==> src/rtl/ssd_pkg.sv <==
// ssd_pkg: shared types and constants for the seven-segment scanner
//   seg7_t    : active-low segment vector {g,f,e,d,c,b,a}
//   SEG_BLANK : all segments off
//   AN_OFF    : all anodes off
//   HEX_SEG   : hex nibble -> active-low segment pattern
package ssd_pkg;
  typedef logic [6:0] seg7_t;
  localparam seg7_t SEG_BLANK = 7'h7F;
  localparam logic [7:0] AN_OFF = 8'hFF;
  localparam seg7_t HEX_SEG [16] = '{
    7'h40, 7'h79, 7'h24, 7'h30, 7'h19, 7'h12, 7'h02, 7'h78,
    7'h00, 7'h10, 7'h08, 7'h03, 7'h46, 7'h21, 7'h06, 7'h0E
  };
endpackage

==> src/rtl/seven_seg_scanner_if.sv <==
// seven_seg_scanner_if: valid/ready load port carrying a packed hex word and dp mask
//   load_valid : master -> slave, load request
//   load_ready : slave -> master, request accepted when valid && ready
//   load_data  : master -> slave, nibble k drives digit k
//   load_dp    : master -> slave, decimal-point mask (1 = lit)
interface seven_seg_scanner_if #(parameter int NUM_DIGITS = 8);
  logic                    load_valid;
  logic                    load_ready;
  logic [4*NUM_DIGITS-1:0] load_data;
  logic [NUM_DIGITS-1:0]   load_dp;
  modport master (output load_valid, load_data, load_dp, input load_ready);
  modport slave (input load_valid, load_data, load_dp, output load_ready);
endinterface

==> src/rtl/hex_to_seg7.sv <==
// hex_to_seg7: combinational hex nibble to active-low seven-segment pattern
//   i_nib : nibble to display
//   o_seg : active-low {g,f,e,d,c,b,a}
module hex_to_seg7
  import ssd_pkg::*;
(
  input  logic [3:0] i_nib,
  output seg7_t      o_seg
);
  assign o_seg = HEX_SEG[i_nib];
endmodule

==> src/rtl/seven_seg_scanner.sv <==
// seven_seg_scanner: time-multiplexed driver for a common-anode 8-digit seven-segment display
//   clk       : rising-edge clock
//   rst_n     : asynchronous active-low reset
//   ld        : load port (slave), new word takes effect at the next frame boundary
//   digit_en  : live per-digit enable (0 = digit dark)
//   an_n      : active-low anodes, unused bits held high
//   seg_n     : active-low segments {g,f,e,d,c,b,a}
//   dp_n      : active-low decimal point
//   digit_idx : digit currently scanned
//   Define SSD_LZB_EN to enable leading-zero blanking.
module seven_seg_scanner
  import ssd_pkg::*;
#(
  parameter int CLK_HZ     = 100_000_000,
  parameter int FRAME_HZ   = 1_000,
  parameter int NUM_DIGITS = 8,
  parameter int BLANK_CYC  = 4
) (
  input  logic                  clk,
  input  logic                  rst_n,
  seven_seg_scanner_if.slave    ld,
  input  logic [NUM_DIGITS-1:0] digit_en,
  output logic [7:0]            an_n,
  output seg7_t                 seg_n,
  output logic                  dp_n,
  output logic [2:0]            digit_idx
);
  localparam int DIV = CLK_HZ / (FRAME_HZ * NUM_DIGITS);
  localparam int CW  = (DIV > 2) ? $clog2(DIV) : 1;
  if (DIV < 2 || BLANK_CYC < 0 || BLANK_CYC >= DIV || NUM_DIGITS < 1 || NUM_DIGITS > 8) begin : g_bad_cfg
    $error("seven_seg_scanner: illegal DIV/BLANK_CYC/NUM_DIGITS");
  end
  logic [CW-1:0]           r_cnt;
  logic [2:0]              r_idx;
  logic [4*NUM_DIGITS-1:0] r_disp, r_shadow;
  logic [NUM_DIGITS-1:0]   r_dp, r_sdp;
  logic                    r_pend;
  logic [NUM_DIGITS-1:0]   w_lz;
  logic                    w_last_cnt, w_wrap, w_acc;
  logic [31:0]             w_disp32;
  logic [7:0]              w_dp8, w_en8, w_lz8;
  logic [3:0]              w_nib;
  seg7_t                   w_seg;
  assign w_last_cnt   = r_cnt == CW'(DIV - 1);
  assign w_wrap       = w_last_cnt && (r_idx == 3'(NUM_DIGITS - 1));
  assign ld.load_ready = !r_pend;
  assign w_acc        = ld.load_valid && !r_pend;
  // Widen per-digit vectors to the full 8-digit range so the 3-bit index always fits.
  assign w_disp32 = 32'(r_disp);
  assign w_dp8    = 8'(r_dp);
  assign w_en8    = 8'(digit_en);
  assign w_lz8    = 8'(w_lz);
  assign w_nib    = w_disp32[{r_idx, 2'b00} +: 4];
  hex_to_seg7 u_hex (.i_nib(w_nib), .o_seg(w_seg));
`ifdef SSD_LZB_EN
  logic w_zr;
  // Running AND of "nibble is zero" from the top digit down; digit 0 is never blanked.
  always_comb begin
    w_lz = '0;
    w_zr = 1'b1;
    for (int k = NUM_DIGITS - 1; k > 0; k--) begin
      w_zr    = w_zr && (r_disp[4*k +: 4] == 4'h0);
      w_lz[k] = w_zr;
    end
  end
`else
  assign w_lz = '0;
`endif
  always_ff @(posedge clk or negedge rst_n) begin
    if (!rst_n) begin
      r_cnt     <= '0;
      r_idx     <= '0;
      r_disp    <= '0;
      r_shadow  <= '0;
      r_dp      <= '0;
      r_sdp     <= '0;
      r_pend    <= 1'b0;
      an_n      <= AN_OFF;
      seg_n     <= SEG_BLANK;
      dp_n      <= 1'b1;
      digit_idx <= '0;
    end else begin
      r_cnt <= w_last_cnt ? '0 : r_cnt + 1'b1;
      if (w_last_cnt) r_idx <= w_wrap ? 3'd0 : r_idx + 3'd1;
      // A load landing on the wrap edge skips the shadow and shows from the next frame.
      if (w_wrap && w_acc) begin
        r_disp <= ld.load_data;
        r_dp   <= ld.load_dp;
      end else if (w_wrap && r_pend) begin
        r_disp <= r_shadow;
        r_dp   <= r_sdp;
        r_pend <= 1'b0;
      end else if (w_acc) begin
        r_shadow <= ld.load_data;
        r_sdp    <= ld.load_dp;
        r_pend   <= 1'b1;
      end
      // Outputs trail the scan state by one edge so slot k covers edges k*DIV+1..(k+1)*DIV.
      an_n      <= (32'(r_cnt) < BLANK_CYC || !w_en8[r_idx]) ? AN_OFF : ~(8'd1 << r_idx);
      seg_n     <= w_lz8[r_idx] ? SEG_BLANK : w_seg;
      dp_n      <= !w_dp8[r_idx];
      digit_idx <= r_idx;
    end
  end
endmodule
==> src/flat_wrapper.sv <==
// flat-port wrapper written by rule: the top's interface ports become plain ports
module seven_seg_scanner_flat import ssd_pkg::*;
#(
  parameter int CLK_HZ     = 100_000_000,
  parameter int FRAME_HZ   = 1_000,
  parameter int NUM_DIGITS = 8,
  parameter int BLANK_CYC  = 4
)
  (clk, rst_n, digit_en, an_n, seg_n, dp_n, digit_idx, ld_load_valid, ld_load_data, ld_load_dp, ld_load_ready);
  seven_seg_scanner_if #(.NUM_DIGITS(NUM_DIGITS)) ld_i ();
  input  logic clk;
  input  logic rst_n;
  input  logic [NUM_DIGITS-1:0] digit_en;
  output logic [7:0] an_n;
  output seg7_t seg_n;
  output logic dp_n;
  output logic [2:0] digit_idx;
  input wire logic [$bits(ld_i.load_valid)-1:0] ld_load_valid;
  input wire logic [$bits(ld_i.load_data)-1:0] ld_load_data;
  input wire logic [$bits(ld_i.load_dp)-1:0] ld_load_dp;
  output wire logic [$bits(ld_i.load_ready)-1:0] ld_load_ready;
  assign ld_i.load_valid = ld_load_valid;
  assign ld_i.load_data = ld_load_data;
  assign ld_i.load_dp = ld_load_dp;
  assign ld_load_ready = ld_i.load_ready;
  seven_seg_scanner #(.CLK_HZ(CLK_HZ), .FRAME_HZ(FRAME_HZ), .NUM_DIGITS(NUM_DIGITS), .BLANK_CYC(BLANK_CYC)) u_core (.clk(clk), .rst_n(rst_n), .ld(ld_i), .digit_en(digit_en), .an_n(an_n), .seg_n(seg_n), .dp_n(dp_n), .digit_idx(digit_idx));
endmodule
==> config.mk <==
export PLATFORM = ihp-sg13g2
export DESIGN_NAME = seven_seg_scanner_flat
export DESIGN_NICKNAME = d
export VERILOG_FILES = /design/src/rtl/ssd_pkg.sv /design/src/rtl/seven_seg_scanner_if.sv /design/src/rtl/hex_to_seg7.sv /design/src/rtl/seven_seg_scanner.sv /design/src/flat_wrapper.sv
export SDC_FILE = /design/constraint.sdc
export NUM_CORES = 1
export LEC_CHECK = 0
export CELL_PAD_IN_SITES_DETAIL_PLACEMENT = 0
export CELL_PAD_IN_SITES_GLOBAL_PLACEMENT = 2
export CORE_ASPECT_RATIO = 0.75
export CORE_MARGIN = 30
export CORE_UTILIZATION = 47
export CTS_CLUSTER_DIAMETER = 60
export DETAILED_ROUTE_END_ITERATION = 10
export DONT_BUFFER_PORTS = 1
export MAX_ROUTING_LAYER = Metal4
export PLACE_DENSITY_LB_ADDON = 0.1
export SETUP_SLACK_MARGIN = 0.5
export SKIP_CTS_REPAIR_TIMING = 1
export SLEW_MARGIN = 0
export SYNTH_ARGS = -nofsm -noshare
export SYNTH_HDL_FRONTEND = slang
export SYNTH_SLANG_ARGS = --single-unit
==> constraint.sdc <==
create_clock -name clk -period 2.5 [get_ports clk]
set_clock_uncertainty 0.15 [all_clocks]
set_input_delay 0.5 -clock clk [delete_from_list [all_inputs] [get_ports clk]]
set_output_delay 0.5 -clock clk [all_outputs]
set_load 0.1 [all_outputs]
# Yosys cells after proc, flatten, opt, wreduce, memory -nomap -nowiden
# Memory sizes are Yosys's and may differ from the RTL's.
# Cells that the tools add are included.
# Widths: inputs -> output; s select.
# classes
order_cmp	3
div	0
reduce_logical	12
add_sub_neg	2
shift	2
n_mux	17
eq_ne	2
n_mul	0
bitwise	4
# op_table
op	count
$mux 32	2
$shiftx 32x6->4	1
$mux 8	3
$mux 7	3
$add 14x1->14 const B	1
$eq 14x14->1 const B	1
$lt 14x3->1 const B	1
$mux 14	1
$not 8->8	1
$shl 1x3->8 const A	1
$bmux 1 s3	2
$ge 5x5->1 const B	1
$mux 1	5
$not 4->5	1
$logic_and 1x1->1	4
$lt 3x4->1 const B	1
$reduce_bool 2->1	2
$add 3x1->3 const B	1
$eq 3x3->1 const B	1
$logic_not 1->1	3
$mux 3	1
$reduce_and 3->1	1
$not 1->1	2
$reduce_and 2->1	1
$logic_or 1x1->1	1
# totals
ramBits	0
regBits	117
latch_bits	0
inputBits	51
memories	2
romBits	120
word_cells	55
out_inout_bits	20
# mem_list
name	words	width	read_ports	rd_ports_with_merged_regs	write_ports	line_no	source
(no name shown)	16	7	1	0	0	hex_to_seg7.sv:10	assign o_seg = HEX_SEG[i_nib];
(no name shown)	8	1	1	0	0	seven_seg_scanner.sv:100	seg_n <= w_lz8[r_idx] ? SEG_BLANK : w_seg;

# Logic depth before layout (Yosys ltp)
# Gate-level depths: netlist of run 1.
# depth
depth_word	6
ltp_mapped	10
depth_no_buf	6

# Modules after synthesis
# Synthesis of run 1 repeated with hierarchy kept, for this count alone.
# unflattened
hier_cells	595
hier_area_um2	11212.8
# modules_own_cells
mod	n_inst	cells_each	area_each_um2	seq_area_each_um2
seven_seg_scanner	1	558	10802.9	5731.7
hex_to_seg7	1	37	409.9	0.0

# Worst setup path before layout of run 1
# No wires, ideal clock.
# synth_path
path_kind	register to register
from	reg u_core.r_cnt[9]
to	reg u_core.r_sdp[0]
path_stages_with_launch	10
slack_ns	0.902
setup_ns	0.122
t_arrival_ns	1.327
synth_period_minus_slack_ns	1.598
path_cell_list	dfrbpq_1 -> buf_8 -> or4_1 -> nor4_2 -> nand4_1 -> buf_4 -> nand3_1 -> buf_8 -> buf_8 -> mux2_1
# synth_between
elab_chain_cells	5
elab_cells_between_ends	7
# synth_lines
item	line_no	source
start: declaration	seven_seg_scanner.sv:33	logic [CW-1:0] r_cnt;
start signal: assignment	seven_seg_scanner.sv:83	r_cnt <= w_last_cnt ? '0 : r_cnt + 1'b1;
$eq 14x14->1 (*)	seven_seg_scanner.sv:44	assign w_last_cnt = r_cnt == CW'(DIV - 1);
$logic_and 1x1->1 (*)	seven_seg_scanner.sv:45	assign w_wrap = w_last_cnt && (r_idx == 3'(NUM_DIGITS - 1));
$logic_and 1x1->1 (on tied branches)	seven_seg_scanner.sv:89, seven_seg_scanner.sv:86	
$not 1->1 (no line)	-	
$reduce_and 3->1 (no line) (*)	-	
end signal: assignment	seven_seg_scanner.sv:95	r_sdp <= ld.load_dp;
end: declaration	seven_seg_scanner.sv:36	logic [NUM_DIGITS-1:0] r_dp, r_sdp;
# Every way passes the cells marked *; elsewhere a longest branch is shown, timed or not.
# A chain may end at the register's enable or synchronous reset.

# Final worst setup path of run 1
# layout_path
from	reg u_core.r_cnt[10]
to	reg u_core.r_shadow[0]
# layout_between
elab_chain_cells	5
elab_cells_between_ends	7
# layout_lines
item	line_no	source
$eq 14x14->1 (*)	seven_seg_scanner.sv:44	
$logic_and 1x1->1 (*)	seven_seg_scanner.sv:45	
$logic_and 1x1->1 (on tied branches)	seven_seg_scanner.sv:89, seven_seg_scanner.sv:86	
$not 1->1 (no line)	-	
$reduce_and 3->1 (no line) (*)	-	
end signal: assignment	seven_seg_scanner.sv:94	r_shadow <= ld.load_data;
end: declaration	seven_seg_scanner.sv:35	logic [4*NUM_DIGITS-1:0] r_disp, r_shadow;
# Marks and branches as above.

==> results.tsv, run 1 <==
metric	value	unit
status	finished, violations left	
failing checks	max-fanout violations	
Peak VDD IR	0.00880	V
pre-CTS setup slack	0.505	ns
crit share post-route	73.6	%
FF+latch area	5730	um^2
FMAX	543	MHz
post-layout util	53.5	%
Layout fillers	1176	
share of layout cells above drive strength 1	11.5	%
CTS buffer count	49	
Cell Chain, Critical Path	or4_1, nor4_2, nand4_1, buf_1, nand3_1, buf_1, buf_1, mux2_1	
Iter 0 DRT Violations	175	
Post-Synthesis Cells	521	
post-synth cell types	35	
r2r startpoint	u_core.r_cnt[10]	
CTS Sinks	117	
endpoints failing setup	0	
post-synthesis net count	572	
total power	5.26	mW
# diodes	0	
root buf cell	buf_8	
RSZ-0062 raised after global routing	no	
CP max stage delay	0.25	ns
synth cell count leaders	dfrbpq_1, a22oi_1, mux2_1, o21ai_1, and2_1	
Final min period	1.84	ns
most frequent cell after synthesis	dfrbpq_1	
CP top delay family	simple AND/OR/NAND/NOR gates	
DRT Pass-1 Iters	4	
# DRC	0	
critical path data arrival time	1.93	ns
Placed Area	10200	um^2
Die Ht	189	um
Antenna Nets Post-Route	0	
worst hold path type	in2async	
Worst-Margin Slew	0.467	ns
gpl congestion	0.651	
power density over the cells	445	nW/um^2
syn avg cell area	20.1	um^2
Worst path depth	8	
Max Cap Viol	0	
Synth warnings	1	
Finished Layout Cells	593	
CTS tree	built	
#FFs+latches synth	117	
max-fanout violation count	1	
Synth top area share	54.7	%
Final Max Slew Viols	0	
io pins	71	
row cnt	34	
Die Wd	232	um
vias in the first global route	4449	
CP Launch Type	flip-flop	
final worst slack	0.659	ns
largest net degree at the start of global routing	118	
total number of vias	4095	
Crit path required time	2.59	ns
worst reg-to-reg path cell count	8	
cell mode on critical path	buf_1	
Initial Util	47.4	%
Max-slew headroom	81.4	%
clock latency at the later pin of the worst-skew pair	0.37	ns
final hold violations	0	
Final #Nets	635	
setup_tns	0	ns
routed wire length	20.8	mm
port bufs	0	
Area Overhead vs Synth	12.8	%
largest area contributor in the netlist	dfrbpq_1	
Wirelength per Cell	35.1	um
Seq/Total Area, Yosys	54.7	%
crit path kind	reg2reg	
Crit. End Element	flip-flop	
# H-tree levels	5	
die area	44000	um^2
Total GRT Usage	8.76	%
Netlist Area Pre-Place	10500	um^2
first-pass GRT wire length	31.9	mm
ys flop type	dfrbpq_1	
Clock transition at path regs	0.02	ns
Slowest cell on crit path	or4_1	
Tap Count	0	
Critical Path Source	u_core.r_cnt[10]	
Bufs on Longest Clock Path	3	
core area	22100	um^2
top cells by area, synth	dfrbpq_1, a22oi_1, mux2_1	
leakage dissipation	732	nW
dpl hpwl	14.7	mm
WP buf/inv	3	
multi-input logic area	3920	um^2
Placed Cells	527	
Crit Path Max Fanout	7	
vias per cell	6.91	
initial antenna violation count	0	
Worst Hold Slack	0.108	ns
final instance area	11800	um^2
grt ovf	0	
==> cell type report <==
type                            instances  share of cell area [%]
Sequential cell                       117                    48.5
Multi-Input combinational cell        330                    33.2
Clock buffer                           49                    12.7
Timing Repair Buffer                   60                    3.90
Inverter                               26                    1.20
Clock inverter                         11                   0.506
==> where the power goes <==
group | internal, mW | total, mW | switching (mW)
combinational | 0.0522 | 0.0803 | 0.0281
clock | 1.90 | 2.65 | 0.740
sequential | 2.51 | 2.53 | 0.0273
==> flip-flops by register name, indices dropped and copies added, names as in the netlist, 3 cells and up <==
signal and cells:
u_core.an_n 8, u_core.digit_idx 3, u_core.r_cnt 14, u_core.r_disp 32
u_core.r_dp 8, u_core.r_idx 3, u_core.r_sdp 8, u_core.r_shadow 32
u_core.seg_n 7
==> cells in the final DEF, fill, tap and decap left out <==
master / netlist / routed
dfrbpq_1: 117 / 117
a22oi_1: 82 / 82
o21ai_1: 48 / 48
mux2_1: 48 / 48
buf_1: 17 / 46
and2_1: 44 / 44
inv_1: 26 / 37
buf_8: 15 / 33
buf_16: 0 / 16
nor2_1: 15 / 15
buf_2: 5 / 14
nand2_1: 9 / 9
xnor2_1: 9 / 9
nor2b_1: 8 / 8
nand3_1: 8 / 8
a221oi_1: 7 / 7
xor2_1: 7 / 7
nor3_1: 6 / 6
mux4_1: 6 / 6
nand2b_1: 5 / 5
a21oi_1: 4 / 4
nand4_1: 4 / 4
nand3b_1: 3 / 3
and3_1: 3 / 3
nor4_1: 3 / 3
or3_1: 2 / 2
or4_1: 2 / 2
and4_2: 1 / 2
or2_1: 1 / 1
a21oi_2: 1 / 1
nor4_2: 1 / 1
a21o_1: 1 / 1
nor2_2: 1 / 1
==> cell families (layout without fill, tap and decap cells) <==
logic type      Yosys count  in the layout  share of synthesized area (%)
simple gates            117            117                           10.5
mux                      54             54                           10.5
xor+xnor                 16             16                           2.22
compound gates          143            143                           14.2
buf+inv                  74            146                           7.86
flops                   117            117                           54.7
==> worst paths after layout <==
check	slack, ns	to
setup / recovery	0.66	u_core.r_shadow[0]
hold / removal	0.11	u_core.r_shadow[23]
setup reg to reg	0.66	u_core.r_shadow[0]
hold reg to reg	0.14	u_core.r_cnt[8]
max in group asynchronous	1.95	u_core.an_n[7]
min in group clk	0.12	u_core.r_sdp[5]
==> worst reg2reg max path: stages, from the launching register on <==
cell	delay (ns)
dfrbpq_1	0.21
or4_1	0.25
nor4_2	0.17
nand4_1	0.17
buf_1	0.11
nand3_1	0.07
buf_1	0.14
buf_1	0.24
mux2_1	0.21
==> metal layers <==
| layer | wire (um) | GRT usage [%] | vias up |
|---|---|---|---|
| Metal1 | - | - | 2115 |
| Metal2 | 10500 | 14.4 | 1951 |
| Metal3 | 10200 | 11.2 | 29 |
| Metal4 | 115 | 0 | 0 |
| Metal5 | 0 | - | - |
Note: power is estimated with default switching activity, not from simulation.
==> run 2, diff against run 1 <==
CORE_UTILIZATION = 40   (was 47)
clock period = 1.48 ns   (was 2.5 ns; I/O delays follow)
==> run 2 against run 1 <==
Effect of this change:
- largest cell class unchanged
- clock power rose by 71%
- via count up 12%
- die area increased by 12%
- wire length grew 11%
- flip-flop and latch count stayed put
- power up 72%
- highest routed layer unchanged
- worst hold slack got worse by 0.20 ns
- combinational power grew to 2.8 times the previous value
- critical path depth up 3
- critical endpoint is now u_core.seg_n[3]
- core utilization up 2.6 points
- the run ends with negative hold slack, max-fanout violations, negative setup slack unresolved
- maximum frequency up 19%
==> results.tsv, run 2 (synthesis gave the netlist of run 1 again) <==
metric	value	unit
vias in the first global route	4605	
Crit path required time	1.56	ns
biggest registers after layout	u_core.r_disp x32, u_core.r_shadow x32, u_core.r_cnt x14	
crit share post-route	105	%
worst hold path type	in2async	
Cell Chain, Critical Path	buf_8, buf_1, mux2_2, nor3_2, a221oi_1, buf_8, buf_8, buf_16, buf_8, nor4_2, a221oi_1	
critical path data arrival time	1.63	ns
Iter 0 DRT Violations	142	
total power	9.05	mW
Worst Hold Slack	-0.0932	ns
max-fanout violation count	2	
Wirelength per Cell	33.0	um
root buf cell	buf_8	
Final Max Slew Viols	0	
share of layout cells above drive strength 1	27.8	%
grt ovf	0	
Die Wd	247	um
initial antenna violation count	0	
Tap Count	0	
Total GRT Usage	8.17	%
worst reg-to-reg path cell count	11	
Crit Path Max Fanout	8	
final instance area	14600	um^2
Bufs on Longest Clock Path	3	
Placed Cells	572	
Max-slew headroom	74.7	%
leakage dissipation	877	nW
Worst-Margin Slew	0.634	ns
power density over the cells	619	nW/um^2
Finished Layout Cells	701	
Clock transition at path regs	0.03	ns
CP max stage delay	0.20	ns
# H-tree levels	5	
Area Overhead vs Synth	39.4	%
CP top delay family	buffers and inverters	
io pins	71	
CTS buffer count	49	
Crit. End Element	flip-flop	
Initial Util	40.2	%
# diodes	0	
largest net degree at the start of global routing	118	
WP buf/inv	6	
# DRC	0	
RSZ-0062 raised after global routing	yes	
port bufs	0	
core area	26000	um^2
row cnt	37	
r2r startpoint	u_core.r_idx[0]	
status	finished, violations left	
Final #Nets	742	
setup_tns	-1.68	ns
CTS tree	built	
CTS Sinks	117	
Peak VDD IR	0.00855	V
die area	49400	um^2
vias per cell	6.53	
FMAX	647	MHz
r2r setup slk	-0.07	ns
final hold violations	96	
first-pass GRT wire length	33.0	mm
gpl congestion	0.656	
Placed Area	11000	um^2
commonest non-fill, non-tap cells in the layout	dfrbpq_1, a22oi_1, buf_8	
Final min period	1.55	ns
endpoints failing setup	70	
clock latency at the later pin of the worst-skew pair	0.37	ns
Die Ht	200	um
routed wire length	23.1	mm
Antenna Nets Post-Route	0	
CP Launch Type	flip-flop	
failing checks	negative hold slack, max-fanout violations, negative setup slack	
total number of vias	4581	
commonest non-fill, non-tap cell in the layout	dfrbpq_1	
Slowest cell on crit path	dfrbpq_2	
Max Cap Viol	0	
worst r2r dst	u_core.seg_n[3]	
final worst slack	-0.0667	ns
DRT Pass-1 Iters	4	
cell mode on critical path	buf_8	
dpl hpwl	15.6	mm
crit path kind	reg2reg	
-- run 2: changes by cell type in the layout (fill, tap and decap cells not counted), moves of 10 or more --
cell           delta
dfrbpq_1         -25
inv_1            -19
dfrbpq_2         +25
buf_16           +18
nor2_2           +10
inv_8            +15
buf_8            +33
dlygate4sd3_1    +42
nor2_1           -10
-- run 2: final cells by class --
| cell class | instances | area (um^2) |
|---|---|---|
| repair buffers | 167 | 2880 |
| fillers | 1302 | 11400 |
| clock buffers | 50 | 1510 |
| multi-input cells | 330 | 4040 |
| flip-flops and latches | 117 | 5780 |
| inverters | 26 | 347 |
| clock inverters | 11 | 59.9 |
-- run 2: metrics by stage --
step	hold slack, ns	utilization, %	setup slack, ns
final	-0.0932	56.1	-0.0667
after global routing	-0.0389	56.1	-0.134
after CTS	-0.114	48.3	-0.0922
after detailed placement	0.162	42.3	-0.0966
after global placement	0.157	42.3	-0.0560
after floorplan	0.0455	-	0.0136
-- run 2: where the power goes --
group	internal, mW	total (mW)	switching, mW
clock	3.23	4.54	1.31
combinational	0.152	0.227	0.0748
sequential	4.24	4.28	0.0467
total	7.62	9.05	1.43
-- run 2: worst max path at each step --
stage / from / end / cells after the start
after floorplan: u_core.r_cnt[9] / u_core.r_sdp[0] / 9
after global placement: u_core.r_idx[0] / u_core.seg_n[3] / 9
after detailed placement: u_core.r_idx[0] / u_core.seg_n[0] / 10
after CTS: u_core.r_idx[0] / u_core.seg_n[0] / 10
after global routing: u_core.r_cnt[11] / u_core.r_shadow[7] / 8
final: u_core.r_idx[0] / u_core.seg_n[3] / 11
-- run 2: per-layer routing --
metal | vias to the layer above | wire length [um] | global-route usage (%)
Metal5 | - | 0 | -
Metal4 | 0 | 278 | 0
Metal3 | 50 | 11000 | 10.1
Metal2 | 2184 | 11900 | 13.9
Metal1 | 2347 | - | -
==> run 3, diff against run 2 <==
CORE_UTILIZATION = 41   (was 40)
CTS_BUF_LIST = sg13g2_buf_8   (was not set)
==> run 3 against run 2 <==
Effect of this change:
- the flow still finishes with violations (negative hold slack, max-fanout violations, negative setup slack)
- clock power fell by 22%
- critical path depth fell by 3
- core utilization fell by 0.79 points
- non-clock buffer count fell by 2
- power fell by 11%
- worst setup slack got worse by 0.061 ns
- die area fell by 1.8%
- cell area fell by 5.1%
- largest cell class unchanged
==> results.tsv, run 3 (synthesis gave the netlist of run 1 again) <==
metric	value	unit
status	finished, violations left	
failing checks	negative hold slack, max-fanout violations, negative setup slack	
pre-CTS setup slack	-0.0950	ns
biggest registers after layout	u_core.r_disp x32, u_core.r_shadow x32, u_core.r_cnt x14	
crit share post-route	109	%
initial antenna violation count	0	
Crit path required time	1.51	ns
first-pass GRT wire length	33.4	mm
Psw	1.22	mW
power density over the cells	580	nW/um^2
commonest non-fill, non-tap cell in the layout	dfrbpq_1	
final worst slack	-0.128	ns
grt ovf	0	
share of layout cells above drive strength 1	26.9	%
Clock transition at path regs	0.02	ns
# diodes	0	
total number of vias	4560	
largest net degree at the start of global routing	118	
Sequential Power Share	53.2	%
RSZ-0062 raised after global routing	yes	
Max-slew headroom	90.5	%
endpoints failing setup	86	
Final Max Slew Viols	0	
CTS buffer count	49	
Total GRT Usage	8.36	%
Area Overhead vs Synth	32.4	%
Max Cap Viol	0	
worst hold path type	in2async	
Final #Nets	740	
FMAX	622	MHz
clock latency at the later pin of the worst-skew pair	0.30	ns
gpl congestion	0.668	
Worst-Margin Slew	0.239	ns
Crit Path Max Fanout	8	
CP Launch Type	flip-flop	
Cell Chain, Critical Path	or4_1, nor4_2, nand4_1, buf_4, nand3_1, buf_2, buf_8, mux2_1	
max-fanout violation count	1	
# DRC	0	
cell-internal power	6.82	mW
final hold violations	60	
core area	25100	um^2
Gate power share	2.6	%
vias per cell	6.52	
die area	48500	um^2
row cnt	36	
port bufs	0	
post-layout util	55.3	%
Initial Util	41.8	%
CP max stage delay	0.22	ns
Bufs on Longest Clock Path	3	
clock share of power	44.2	%
Tap Count	0	
Antenna Nets Post-Route	0	
setup_tns	-7.96	ns
routed wire length	22.9	mm
Wirelength per Cell	32.8	um
sw frac	15.2	%
worst reg-to-reg path cell count	8	
CTS Sinks	117	
io pins	71	
DRT Pass-1 Iters	4	
root buf cell	buf_8	
Iter 0 DRT Violations	211	
Die Wd	245	um
commonest non-fill, non-tap cells in the layout	dfrbpq_1, a22oi_1, buf_8	
Slowest cell on crit path	or4_1	
Die Ht	198	um
Worst Hold Slack	-0.0349	ns
Peak VDD IR	0.0138	V
CTS tree	built	
crit path kind	reg2reg	
Crit. End Element	flip-flop	
Final min period	1.61	ns
dpl hpwl	15.5	mm
# H-tree levels	5	
vias in the first global route	4663	
critical path data arrival time	1.63	ns
leakage dissipation	836	nW
## run 3: changes by cell type in the layout (fill, tap and decap cells not counted), moves of 2 or more
cell / before / now
buf_1: 53 / 58
buf_16: 34 / 9
buf_2: 18 / 22
buf_8: 66 / 80
dlygate4sd3_1: 42 / 40
nor2_1: 5 / 7
nor2_2: 11 / 9
nor2b_1: 5 / 3
nor2b_2: 3 / 5
## run 3: layout make-up
class	count	area, um^2
timing repair buffer	165	2490
clock inverter	12	65.3
fill	1295	11200
clock buffer	49	1160
inverter	26	354
multi-input combinational	330	4030
sequential	117	5780
## run 3: worst max-delay path, delay by kind of cell (launching register included)
family        cells  cell delay, ns
simple gates      4            0.67
buf+inv           3            0.34
flops             1            0.17
mux               1            0.16
## run 3: routing by layer
layer	wire length [um]	vias to the layer above	global-route usage, %
Metal5	0	-	-
Metal4	231	0	0
Metal3	10800	65	10.4
Metal2	11900	2157	14.1
Metal1	-	2338	-
## run 3: power by group through the flow
stage	sequential (mW)	combinational (mW)	clock, mW
finish	4.28	0.210	3.55
CTS	4.28	0.138	3.60
global route	4.29	0.226	3.75
global placement	4.30	0.136	0
detailed placement	4.31	0.138	0
floorplan	4.29	0.128	0
## run 3: path summary, 6_finish.rpt
kind	from	slack, ns	endpoint
worst max-delay path	u_core.r_cnt[10]	-0.13	u_core.r_shadow[14]
worst max register to register	u_core.r_cnt[10]	-0.13	u_core.r_shadow[14]
worst min register to register	u_core.r_shadow[24]	0.16	u_core.r_shadow[24]
max in group asynchronous	rst_n	1.13	u_core.digit_idx[1]
worst min-delay path	rst_n	-0.03	u_core.r_shadow[19]
min in group clk	ld_load_valid	-0.01	u_core.r_pend
## run 3: stage by stage
step | power, mW | instance area [um^2] | std cells
after floorplan | 4.42 | 10700 | 521
after global placement | 4.44 | 11000 | 576
after detailed placement | 4.44 | 11000 | 576
after CTS | 8.01 | 12200 | 637
after global routing | 8.27 | 13900 | 699
final | 8.05 | 13900 | 699
